This design was run with a modified .lib file in place of the original IHP SG13G2 PDK's. Gate delays, capacitances and power were changed (see the excerpt below), so these are not the results of the original IHP SG13G2. The PDK's .lef, .gds and wire RC files are unchanged.

$ cat config.mk
export PLATFORM = ihp-sg13g2
export DESIGN_NAME = per_ker_clk_req_ctrl
export DESIGN_NICKNAME = d
export VERILOG_FILES = /design/src/rtl/per_clk_pkg.sv /design/src/rtl/sync_2ff.sv /design/src/rtl/per_ker_clk_req_ctrl.sv
export SDC_FILE = /design/constraint.sdc
export NUM_CORES = 1
export LEC_CHECK = 0
export BUFFER_PORTS_ARGS = -buffer_cell sg13g2_buf_2
export CAP_MARGIN = 20
export CORE_AREA = 22 22 85 88
export CTS_BUF_LIST = sg13g2_buf_2 sg13g2_buf_4 sg13g2_buf_8
export DETAILED_ROUTE_END_ITERATION = 7
export DIE_AREA = 0 0 107 110
export GPL_TIMING_DRIVEN = 0
export LIB_FILES = /design/modified/sg13g2_stdcell_typ_1p20V_25C.lib
export REMOVE_ABC_BUFFERS = 1
export SYNTH_ARGS = -nofsm -noshare
export SYNTH_HDL_FRONTEND = slang
export SYNTH_SLANG_ARGS = --single-unit
export TNS_END_PERCENT = 1
$ cat constraint.sdc
create_clock -name i_clk -period 2 [get_ports i_clk]
set_input_delay 0.5 -clock i_clk [delete_from_list [all_inputs] [get_ports i_clk]]
set_output_delay 0.5 -clock i_clk [all_outputs]
set_load 0.1 [all_outputs]
$ cat src/rtl/per_clk_pkg.sv
// Shared types for the per-peripheral kernel clock request controller:
// FSM state encodings, debug state width and a width helper.
package per_clk_pkg;

  localparam int REQ_STATE_W = 3;

  typedef enum logic [REQ_STATE_W-1:0] {
    IDLE   = 3'd0,
    REQ    = 3'd1,
    ACTIVE = 3'd2,
    HOLD   = 3'd3,
    ERR    = 3'd4
  } per_clk_state_e;

  // clog2 clamped to at least one bit so degenerate parameters still give legal vectors
  function automatic int clog2_min1(input int value);
    return (value > 1) ? $clog2(value) : 1;
  endfunction

endpackage

$ cat src/rtl/sync_2ff.sv
// Two-flop synchronizer bringing an asynchronous level into the i_clk domain.
module sync_2ff (
  input  logic i_clk,
  input  logic sys_rst,
  input  logic d,
  output logic q
);

  logic meta_reg;
  logic sync_reg;

  always_ff @(posedge i_clk) begin
    if (sys_rst) begin
      meta_reg <= 1'b0;
      sync_reg <= 1'b0;
    end else begin
      meta_reg <= d;
      sync_reg <= meta_reg;
    end
  end

  assign q = sync_reg;

endmodule

$ cat src/rtl/per_ker_clk_req_ctrl.sv
// Kernel clock request FSM: requests the kernel clock on activity, holds it for an idle
// window, and optionally watches for a missing acknowledge (macro PER_KER_REQ_TIMEOUT_EN).
module per_ker_clk_req_ctrl
  import per_clk_pkg::*;
#(
  parameter int KER_CLK_SRC_NUM = 5,
  parameter int HOLD_CYCLES     = 16,
  parameter int ACK_TIMEOUT     = 256
) (
  input  logic                                   i_clk,
  input  logic                                   sys_rst,
  input  logic                                   d3_deepsleep,
  input  logic                                   wakeup_evt,
  input  logic                                   xfer_busy,
  input  logic                                   ker_clk_present,
  input  logic [clog2_min1(KER_CLK_SRC_NUM)-1:0] ker_clk_sel,
  output logic                                   per_ker_clk_req,
  output logic                                   ker_clk_rdy,
  output logic                                   req_timeout_err,
  output logic [REQ_STATE_W-1:0]                 req_state
);

  localparam int HOLD_W = clog2_min1(HOLD_CYCLES);
  localparam logic [HOLD_W-1:0] HOLD_LOAD = HOLD_W'(HOLD_CYCLES - 1);

  per_clk_state_e    state_reg, state_next;
  logic [HOLD_W-1:0] hold_cnt_reg, hold_cnt_next;
  logic              req_reg, req_next;
  logic              rdy_reg, rdy_next;
  logic              ack;

  sync_2ff u_sync_ack (
    .i_clk   (i_clk),
    .sys_rst (sys_rst),
    .d       (ker_clk_present),
    .q       (ack)
  );

  // The request is already low in IDLE, so deep sleep does not alter behaviour, and the
  // source select is deliberately not re-handshaked while the request is up.
  logic unused_inputs;
  assign unused_inputs = ^{d3_deepsleep, ker_clk_sel};

`ifdef PER_KER_REQ_TIMEOUT_EN
  localparam int WD_W = clog2_min1(ACK_TIMEOUT);
  localparam logic [WD_W-1:0] WD_LAST = WD_W'(ACK_TIMEOUT - 1);

  logic [WD_W-1:0] wd_cnt_reg, wd_cnt_next;
  logic            err_reg, err_next;
`else
  logic unused_cfg;
  assign unused_cfg = ^ACK_TIMEOUT;
`endif

  always_comb begin
    state_next    = state_reg;
    hold_cnt_next = '0;
`ifdef PER_KER_REQ_TIMEOUT_EN
    wd_cnt_next   = '0;
    err_next      = err_reg;
`endif
    case (state_reg)
      IDLE: begin
        if (wakeup_evt || xfer_busy) state_next = REQ;
      end
      REQ: begin
        if (ack) begin
          state_next = ACTIVE;
        end
`ifdef PER_KER_REQ_TIMEOUT_EN
        else if (wd_cnt_reg == WD_LAST) begin
          state_next = ERR;
          err_next   = 1'b1;
        end else begin
          wd_cnt_next = wd_cnt_reg + 1'b1;
        end
`endif
      end
      ACTIVE: begin
        if (!ack) begin
          state_next = REQ;
        end else if (!xfer_busy && !wakeup_evt) begin
          state_next    = HOLD;
          hold_cnt_next = HOLD_LOAD;
        end
      end
      HOLD: begin
        // Clock loss outranks everything; activity outranks expiry of the hold window.
        if (!ack) begin
          state_next = REQ;
        end else if (wakeup_evt || xfer_busy) begin
          state_next = ACTIVE;
        end else if (hold_cnt_reg == '0) begin
          state_next = IDLE;
        end else begin
          hold_cnt_next = hold_cnt_reg - 1'b1;
        end
      end
      ERR: begin
        if (wakeup_evt) state_next = IDLE;
      end
      default: state_next = IDLE;
    endcase

    req_next = (state_next == REQ) || (state_next == ACTIVE) || (state_next == HOLD);
    rdy_next = (state_next == ACTIVE) || (state_next == HOLD);
  end

  always_ff @(posedge i_clk) begin
    if (sys_rst) begin
      state_reg    <= IDLE;
      hold_cnt_reg <= '0;
      req_reg      <= 1'b0;
      rdy_reg      <= 1'b0;
    end else begin
      state_reg    <= state_next;
      hold_cnt_reg <= hold_cnt_next;
      req_reg      <= req_next;
      rdy_reg      <= rdy_next;
    end
  end

`ifdef PER_KER_REQ_TIMEOUT_EN
  always_ff @(posedge i_clk) begin
    if (sys_rst) begin
      wd_cnt_reg <= '0;
      err_reg    <= 1'b0;
    end else begin
      wd_cnt_reg <= wd_cnt_next;
      err_reg    <= err_next;
    end
  end

  assign req_timeout_err = err_reg;
`else
  assign req_timeout_err = 1'b0;
`endif

  assign per_ker_clk_req = req_reg;
  assign ker_clk_rdy     = rdy_reg;
  assign req_state       = state_reg;

endmodule

$ cat ihp-sg13g2_excerpts/config.mk
# Some lines of ihp-sg13g2/config.mk
# The design's config.mk overrides what is set with ?=.
export DONT_USE_CELLS += \
sg13g2_lgcp_1 \
sg13g2_sighold \
sg13g2_slgcp_1 \
sg13g2_dfrbp_2
export CORE_MARGIN ?= 17.5
export PLACE_DENSITY ?= 0.65
export MIN_ROUTING_LAYER    ?= Metal2
export MAX_ROUTING_LAYER    ?= Metal5
$ cat ihp-sg13g2_excerpts/tech.lef
# Some lines of ihp-sg13g2/lef/sg13g2_tech.lef
LAYER Metal2
  TYPE ROUTING ;
  DIRECTION VERTICAL ;
  PITCH 0.48 ;
  WIDTH 0.20 ;
END Metal2
LAYER Metal3
  TYPE ROUTING ;
  DIRECTION HORIZONTAL ;
  PITCH 0.42 ;
  WIDTH 0.20 ;
END Metal3
LAYER Metal4
  TYPE ROUTING ;
  DIRECTION VERTICAL ;
  PITCH 0.48 ;
  WIDTH 0.20 ;
END Metal4
LAYER Metal5
  TYPE ROUTING ;
  DIRECTION HORIZONTAL ;
  PITCH 0.42 ;
  WIDTH 0.20 ;
END Metal5
# Some lines of ihp-sg13g2/lef/sg13g2_stdcell.lef
SITE CoreSite
  CLASS CORE ;
  SIZE 0.48 BY 3.78 ;
END CoreSite
$ cat ihp-sg13g2_excerpts/setRC.tcl
# Some lines of ihp-sg13g2/setRC.tcl
# kohm/um and pF/um, for estimates until the routed wires are extracted.
set_layer_rc -layer Metal2 -resistance 2.53519E-03 -capacitance 1.69121E-04
set_layer_rc -layer Metal3 -resistance 1.54329E-03 -capacitance 1.82832E-04
set_layer_rc -layer Metal4 -resistance 6.31424E-04 -capacitance 1.66454E-04
set_layer_rc -layer Metal5 -resistance 6.84051E-04 -capacitance 8.57431E-05
set_wire_rc -signal -resistance 2.07259E-03 -capacitance 1.73072E-04
set_wire_rc -clock -resistance 2.48603E-03 -capacitance 1.44812E-04
$ cat ihp-sg13g2_excerpts/modified/cells.lib
/* modified .lib: these are not the original PDK's values */
/* Excerpt of the modified library that the flow read. Cells: for some kinds of gate, the type with
   the most total area after synthesis. Some cells of the worst setup path after layout are
   included. Delay tables are given for some arcs of that path, cut to the rows and columns near its
   slews and loads. The other tables are samples, cut to their first index points. Other cells,
   attributes and tables are omitted. */
/* /design/modified/sg13g2_stdcell_typ_1p20V_25C.lib (modified) */
library (sg13g2_stdcell_typ_1p20V_25C) {
  delay_model : table_lookup;
  capacitive_load_unit (1,pf);
  leakage_power_unit : "1pW";
  time_unit : "1ns";
  voltage_unit : "1V";
  input_threshold_pct_fall : 50;
  input_threshold_pct_rise : 50;
  nom_voltage : 1.2;
  output_threshold_pct_fall : 50;
  output_threshold_pct_rise : 50;
  slew_lower_threshold_pct_fall : 20;
  slew_lower_threshold_pct_rise : 20;
  slew_upper_threshold_pct_fall : 80;
  slew_upper_threshold_pct_rise : 80;
  power_lut_template (POWER_7x7ds1) {
    variable_1 : input_transition_time;
    variable_2 : total_output_net_capacitance;
  }
  lu_table_template (TIMING_DELAY_7x7ds1) {
    variable_1 : input_net_transition;
    variable_2 : total_output_net_capacitance;
  }
  power_lut_template (passive_POWER_7x1ds1) {
    variable_1 : input_transition_time;
  }
  cell (sg13g2_a21oi_1) {
    area : 9.072;
    cell_leakage_power : 211.782;
    pin (Y) {
      direction : "output";
      function : "!((A1*A2)+B1)";
      timing () {
        related_pin : "A1";
        timing_sense : negative_unate;
        timing_type : combinational;
        cell_rise (TIMING_DELAY_7x7ds1) {
          index_1 ("0.0186, 0.0966");
          index_2 ("0.001, 0.0234");
          values ( \
            "0.0548849, 0.209083", \
            "0.0849979, 0.24706" \
          );
        }
      }
      internal_power () {
        related_pin : "B1";
        rise_power (POWER_7x7ds1) {
          index_1 ("0.0186, 0.0966, 0.174");
          index_2 ("0.001, 0.0234, 0.039");
          values ( \
            "0.00374813, 0.00449596, 0.00442697", \
            "0.00364878, 0.00408002, 0.00416029", \
            "0.00390616, 0.00395208, 0.00405152" \
          );
        }
      }
    }
    pin (A1) {
      direction : "input";
      capacitance : 0.00280295;
    }
    pin (A2) {
      direction : "input";
      capacitance : 0.00283603;
    }
    pin (B1) {
      direction : "input";
      capacitance : 0.00267681;
    }
  }
  cell (sg13g2_and4_1) {
    area : 14.5152;
    cell_leakage_power : 437.498;
    pin (X) {
      direction : "output";
      function : "(A*B*C*D)";
      timing () {
        related_pin : "A";
        timing_sense : positive_unate;
        timing_type : combinational;
        cell_rise (TIMING_DELAY_7x7ds1) {
          index_1 ("0.0186, 0.0966, 0.174");
          index_2 ("0.001, 0.0234");
          values ( \
            "0.157021, 0.271377", \
            "0.198527, 0.31383", \
            "0.232426, 0.348995" \
          );
        }
      }
    }
    pin (A) {
      direction : "input";
      capacitance : 0.00291482;
    }
    pin (B) {
      direction : "input";
      capacitance : 0.00306982;
    }
    pin (C) {
      direction : "input";
      capacitance : 0.00306416;
    }
    pin (D) {
      direction : "input";
      capacitance : 0.00307395;
    }
  }
  cell (sg13g2_buf_1) {
    area : 7.2576;
    pin (X) {
      direction : "output";
      function : "A";
      timing () {
        related_pin : "A";
        timing_sense : positive_unate;
        timing_type : combinational;
        cell_rise (TIMING_DELAY_7x7ds1) {
          index_1 ("0.0186, 0.0966");
          index_2 ("0.001, 0.0234, 0.039");
          values ( \
            "0.0959227, 0.222558, 0.30666", \
            "0.16014, 0.28801, 0.372249" \
          );
        }
      }
    }
    pin (A) {
      direction : "input";
      capacitance : 0.00212759;
    }
  }
  cell (sg13g2_buf_8) {
    area : 23.5872;
    cell_leakage_power : 2008.8;
    pin (X) {
      direction : "output";
      function : "A";
      timing () {
        related_pin : "A";
        timing_sense : positive_unate;
        timing_type : combinational;
        cell_rise (TIMING_DELAY_7x7ds1) {
          index_1 ("0.0966, 0.174, 0.3294");
          index_2 ("0.001, 0.1872");
          values ( \
            "0.1808, 0.323651", \
            "0.228273, 0.374914", \
            "0.296919, 0.452174" \
          );
        }
      }
    }
    pin (A) {
      direction : "input";
      capacitance : 0.00805183;
    }
  }
  cell (sg13g2_dfrbpq_1) {
    area : 48.9888;
    cell_leakage_power : 1051.66;
    pin (Q) {
      direction : "output";
      function : "IQ";
      timing () {
        related_pin : "CLK";
        timing_sense : non_unate;
        timing_type : rising_edge;
        cell_rise (TIMING_DELAY_7x7ds1) {
          index_1 ("0.0966, 0.174");
          index_2 ("0.001, 0.0234");
          values ( \
            "0.257864, 0.345404", \
            "0.292004, 0.379383" \
          );
        }
      }
    }
    pin (CLK) {
      direction : "input";
      capacitance : 0.00293586;
      internal_power () {
        rise_power (passive_POWER_7x1ds1) {
          index_1 ("0.0186, 0.0966");
          values ( \
            "0.0133666, 0.0128992" \
          );
        }
      }
    }
    pin (D) {
      direction : "input";
      capacitance : 0.0015048;
    }
    pin (RESET_B) {
      direction : "input";
      capacitance : 0.00539186;
    }
    ff (IQ,IQN) {
      clear : "RESET_B'";
      clocked_on : "CLK";
      next_state : "D";
    }
  }
  cell (sg13g2_inv_1) {
    area : 5.4432;
    cell_leakage_power : 134.197;
    pin (Y) {
      direction : "output";
      function : "!(A)";
      timing () {
        related_pin : "A";
        timing_sense : negative_unate;
        timing_type : combinational;
        cell_rise (TIMING_DELAY_7x7ds1) {
          index_1 ("0.0186, 0.0966");
          index_2 ("0.001, 0.0234");
          values ( \
            "0.0401012, 0.165549", \
            "0.0776751, 0.248389" \
          );
        }
      }
    }
    pin (A) {
      direction : "input";
      capacitance : 0.00344094;
    }
  }
  cell (sg13g2_mux2_1) {
    area : 18.144;
    cell_leakage_power : 623.238;
    pin (X) {
      direction : "output";
      function : "(!S*A0)+(S*A1)";
      timing () {
        related_pin : "A0";
        timing_sense : positive_unate;
        timing_type : combinational;
        cell_rise (TIMING_DELAY_7x7ds1) {
          index_1 ("0.0186, 0.0966, 0.174");
          index_2 ("0.001, 0.0234, 0.039");
          values ( \
            "0.0855388, 0.162, 0.210062", \
            "0.12399, 0.200812, 0.248977", \
            "0.150155, 0.227944, 0.276265" \
          );
        }
      }
    }
    pin (A0) {
      direction : "input";
      capacitance : 0.00328105;
    }
    pin (A1) {
      direction : "input";
      capacitance : 0.00340384;
    }
    pin (S) {
      direction : "input";
      capacitance : 0.00595937;
    }
  }
  cell (sg13g2_nand4_1) {
    area : 10.8864;
    cell_leakage_power : 193.216;
    pin (Y) {
      direction : "output";
      function : "!(A*B*C*D)";
      timing () {
        related_pin : "A";
        timing_sense : negative_unate;
        timing_type : combinational;
        cell_rise (TIMING_DELAY_7x7ds1) {
          index_1 ("0.0186, 0.0966, 0.174");
          index_2 ("0.001, 0.0234, 0.039");
          values ( \
            "0.052601, 0.175152, 0.258599", \
            "0.101374, 0.258616, 0.344582", \
            "0.125588, 0.325174, 0.420728" \
          );
        }
      }
    }
    pin (A) {
      direction : "input";
      capacitance : 0.00289974;
    }
    pin (B) {
      direction : "input";
      capacitance : 0.00304044;
    }
    pin (C) {
      direction : "input";
      capacitance : 0.00305936;
    }
    pin (D) {
      direction : "input";
      capacitance : 0.00302933;
    }
  }
  cell (sg13g2_nor2b_1) {
    area : 9.072;
    cell_leakage_power : 194.084;
    pin (Y) {
      direction : "output";
      function : "!(A+!B_N)";
      timing () {
        related_pin : "A";
        timing_sense : negative_unate;
        timing_type : combinational;
        cell_rise (TIMING_DELAY_7x7ds1) {
          index_1 ("0.0186, 0.0966");
          index_2 ("0.001, 0.0234, 0.039");
          values ( \
            "0.0445057, 0.211791, 0.325403", \
            "0.0734002, 0.256234, 0.36999" \
          );
        }
      }
      internal_power () {
        related_pin : "B_N";
        rise_power (POWER_7x7ds1) {
          index_1 ("0.0186, 0.0966, 0.174");
          index_2 ("0.001, 0.0234, 0.039");
          values ( \
            "0.00432218, 0.00448787, 0.00447604", \
            "0.00422349, 0.00443557, 0.00452837", \
            "0.00419045, 0.00438524, 0.00439201" \
          );
        }
      }
    }
    pin (A) {
      direction : "input";
      capacitance : 0.00251419;
    }
    pin (B_N) {
      direction : "input";
      capacitance : 0.0019487;
    }
  }
  cell (sg13g2_o21ai_1) {
    area : 9.072;
    cell_leakage_power : 207.69;
    pin (Y) {
      direction : "output";
      function : "!((A1+A2)*B1)";
      timing () {
        related_pin : "A1";
        timing_sense : negative_unate;
        timing_type : combinational;
        cell_rise (TIMING_DELAY_7x7ds1) {
          index_1 ("0.0186, 0.0966, 0.174");
          index_2 ("0.001, 0.0234");
          values ( \
            "0.129673, 0.433836", \
            "0.184976, 0.496702", \
            "0.220935, 0.550504" \
          );
        }
      }
    }
    pin (A1) {
      direction : "input";
      capacitance : 0.00370871;
    }
    pin (A2) {
      direction : "input";
      capacitance : 0.00367466;
    }
    pin (B1) {
      direction : "input";
      capacitance : 0.00353059;
    }
  }
  cell (sg13g2_or2_1) {
    area : 9.072;
    cell_leakage_power : 190.726;
    pin (X) {
      direction : "output";
      function : "(A+B)";
      timing () {
        related_pin : "A";
        timing_sense : positive_unate;
        timing_type : combinational;
        cell_rise (TIMING_DELAY_7x7ds1) {
          index_1 ("0.0186, 0.0966, 0.174");
          index_2 ("0.001, 0.0234");
          values ( \
            "0.072713, 0.15782", \
            "0.120654, 0.206436", \
            "0.151571, 0.238475" \
          );
        }
      }
    }
    pin (A) {
      direction : "input";
      capacitance : 0.00301187;
    }
    pin (B) {
      direction : "input";
      capacitance : 0.00280249;
    }
  }
  cell (sg13g2_tiehi) {
    area : 7.2576;
    cell_leakage_power : 109.164;
    pin (L_HI) {
      direction : "output";
      function : "1";
    }
  }
}
# results with the modified .lib
# The excerpt's cells in the synthesized netlist
[synth_cell_usage]
columns = ["cell_type", "count", "area_um2"]
rows = [
  ["dfrbpq_1", 10, 489.9],
  ["a21oi_1", 4, 36.3],
  ["nor2b_1", 4, 36.3],
  ["and4_1", 2, 29.0],
  ["o21ai_1", 3, 27.2],
  ["buf_8", 1, 23.6],
  ["nand4_1", 2, 21.8],
  ["mux2_1", 1, 18.1],
  ["inv_1", 3, 16.3],
  ["buf_1", 2, 14.5],
  ["or2_1", 1, 9.1],
  ["tiehi", 1, 7.3],
  ["other types (10)", 16, 165.1],
  ["total", 50, 894.5],
]

# Slew, load and delay along the final worst setup path
# Extracted parasitics: loads include the wires, and delays are computed at the effective capacitance, not at the whole load.
[layout_path_start]
path_kind = "register to output"
launch_clock_arrival_ns = 0.3270
[layout_path_arcs]
columns = ["cell_type", "arc", "edges", "input_wire_delay_ns", "in_slew_ns", "load_pF", "cell_delay_ns", "t_out_ns"]
rows = [
  ["dfrbpq_1", "CLK to Q", "rise to rise", 0.0000, 0.1052, 0.0123, 0.3057, 0.6328],
  ["buf_1", "A to X", "rise to rise", 0.0002, 0.0783, 0.0377, 0.3497, 0.9826],
  ["buf_8", "A to X", "rise to rise", 0.0005, 0.3068, 0.1038, 0.3707, 1.3537],
]
[layout_capture]
arrival_time_ns = 1.3558
required_time_ns = 1.5000
slack_ns = 0.1442

# results with the modified .lib
==> metrics.txt <==
HP Class reg2reg; post-synthesis cell type count 22; PortBufs 9; Int Pwr 370 µW; Design Power 439 µW; # IOs 15; Routed Antenna Nets 0; fin. max-slew vios 0; max cap viols 0; drt via density 5.30; worst vdd ir between 0.0007 and 0.0008 V; Post-CTS Repair Setup Buffers 0; RSZ-0062 raised after global routing false; row count 17; clock skew just over 3 ps; antenna diode count 0; Largest register FFs 4; Seq pwr share between 70 and 80%; Post-Route WL around 1.4 mm; Worst slew margin 83.2%; Max Fclk 539 MHz; core box area slightly above 4000 µm²; Clock Path Buffers 2; register bit total from synthesis 10; Cell Area, Synth 894 µm²; number of cells on the worst hold path 1; Worst setup EP type output port; fraction of layout cells with a size suffix above 1 21.7%; Hold Startpoint u_sync_ack.meta_reg; pre-CTS WS 364 ps; first drt pass iteration count 4; die area 11800 µm²; H-tree level count 1; hold endpoint u_sync_ack.q; Die Height 110 µm; Leakage 358 nW; # DRC 0; starting density of the core 22.1%; CTS Sinks 10; Seq/Total Area, Yosys 54.8%; Sw Pwr 69.0 µW; Startpoint Class flop; Worst-path clk slew 110 ps; cts bufs inserted 3; initial antenna violation count 0; CP Class reg2out; Worst EP arrival 1360 ps; final hold violation count 0; Synth-to-Final Area Change 17.6%; syn_area_per_cell 17.9 µm²; Root Driver buf_2; shortest period the worst path allows 1860 ps; outcome complete, no violations; Net Sw Frac between 10% and 20%; Yosys warnings 1; largest net degree at the start of global routing 9; GRT Util Overall 1.93%; crit path max fanout 8; period utilization 92.8%; Tapcells 0; total number of vias between 300 and 400; clock network fraction of total power 16.0%; TritonCTS clock tree built; Nets 80; PwrDens ~420 nW/µm²; r2r startpoint req_state[0]; slew at the pin with the worst max-slew slack 420 ps; routability-driven placement congestion ratio 0.503; Cells after Synth 50; power share of the combinational group 9.0%; width of the die 107 µm; worst skew pair latency 330 ps; first-pass GRT wire length 2.34 mm; final setup fails 0; Critical Path RT 1500 ps; GRT Residual Overflow 0; setup slack, reg-to-reg around 620 ps; vias in the first global route 412; 1st-iter DRT viols 30; drt wl/cell 20.9 µm; R2R depth 4; PnR worst setup slack ~140 ps; max-fanout violation count 0; Reg-to-Reg End req_state[0]
metrics by stage:
step | utilization, % | hold slack [ps] | TNS, ps | cell area, µm² | std cells
6_report | 26.0 | 374 | 0 | 1050 | 69
5_1_grt | 26.0 | 358 | 0 | 1050 | 69
4_1_cts | 25.8 | 376 | 0 | 1040 | 69
3_5_place_dp | 25.0 | 337 | 0 | 1010 | 66
3_3_place_gp | 24.8 | 332 | 0 | 1000 | 65
2_1_floorplan | - | 322 | -277 | 922 | 56
metal layers:
layer	global-route usage, %	wire [µm]	up-vias
Metal1	-	-	210
Metal2	4.78	807	156
Metal3	3.12	636	0
Metal4	0	0	0
Metal5	0	0	-
critical path, stage by stage, from the launching register on:
cell and delay [ps]:
dfrbpq_1 310, buf_1 350, buf_8 370
worst max-delay path by stage:
| stage | cells after the start | to | start | slack, ps |
|---|---|---|---|---|
| after floorplan | 2 | hold_cnt_reg[1] | ker_clk_rdy | -80 |
| after global placement | 4 | hold_cnt_reg[3] | sys_rst | 420 |
| after detailed placement | 2 | req_state[0] | req_state[0] | 360 |
| after CTS | 2 | req_state[0] | req_state[0] | 10 |
| after global routing | 2 | req_state[0] | req_state[0] | 30 |
| final | 2 | req_state[0] | req_state[0] | 140 |
cell families (layout without fill, tap and decap cells):
| group | after synthesis | count (layout) | share of synthesized area (%) |
|---|---|---|---|
| AO/OA/AOI/OAI | 7 | 7 | 7.10 |
| AND/OR/NAND/NOR | 24 | 24 | 28.4 |
| buffers and inverters | 6 | 16 | 6.09 |
| multiplexers | 1 | 1 | 2.03 |
| other | 2 | 11 | 1.62 |
| flip-flops | 10 | 10 | 54.8 |
area by class of cell:
| cell class | count | area, µm² |
|---|---|---|
| clock buffers | 3 | 27.2 |
| flip-flops and latches | 10 | 490 |
| multi-input cells | 32 | 336 |
| fillers | 292 | 2990 |
| repair buffers | 10 | 103 |
| inverters | 3 | 16.3 |
| tie cells | 11 | 79.8 |
cells in the final DEF, fill, tap and decap left out, types with 3 or more instances in the layout:
cell and n:
buf_2 11, o21ai_1 3, inv_1 3, a21oi_1 4, dfrbpq_1 10, nor3_1 3
nor2b_1 4, tiehi 10, nor4_1 3
power by group through the flow:
stage / registers (mW) / clock network, mW / logic [mW]
after floorplan: 0.352 / 0 / 0.0134
after detailed placement: 0.339 / 0 / 0.0367
final: 0.329 / 0.0703 / 0.0397
after global routing: 0.329 / 0.0809 / 0.0426
after global placement: 0.340 / 0 / 0.0335
after CTS: 0.329 / 0.0740 / 0.0376
cells in the mapped netlist:
master / instances / area share [%]
and3_1: 1 / 1.4
o21ai_1: 3 / 3.0
nand2b_1: 2 / 2.0
and4_1: 2 / 3.2
nor2_1: 1 / 0.81
buf_8: 1 / 2.6
nor2_2: 2 / 2.4
nor4_2: 1 / 2.4
nand2_1: 1 / 0.81
tielo: 1 / 0.81
nor4_1: 3 / 3.7
nor3_1: 3 / 3.0
and2_1: 1 / 1.0
or2_1: 1 / 1.0
mux2_1: 1 / 2.0
dfrbpq_1: 10 / 55
nor2b_1: 4 / 4.1
a21oi_1: 4 / 4.1
buf_1: 2 / 1.6
tiehi: 1 / 0.81
nand4_1: 2 / 2.4
inv_1: 3 / 1.8
what timing repair did:
action | in CTS | in global routing
gates resized for setup | 1 | 1
endpoints found under the setup margin | 1 | 1
cloned | 0 | 0
hold buffers | 0 | 0
Note: power is estimated with default switching activity, not from simulation.
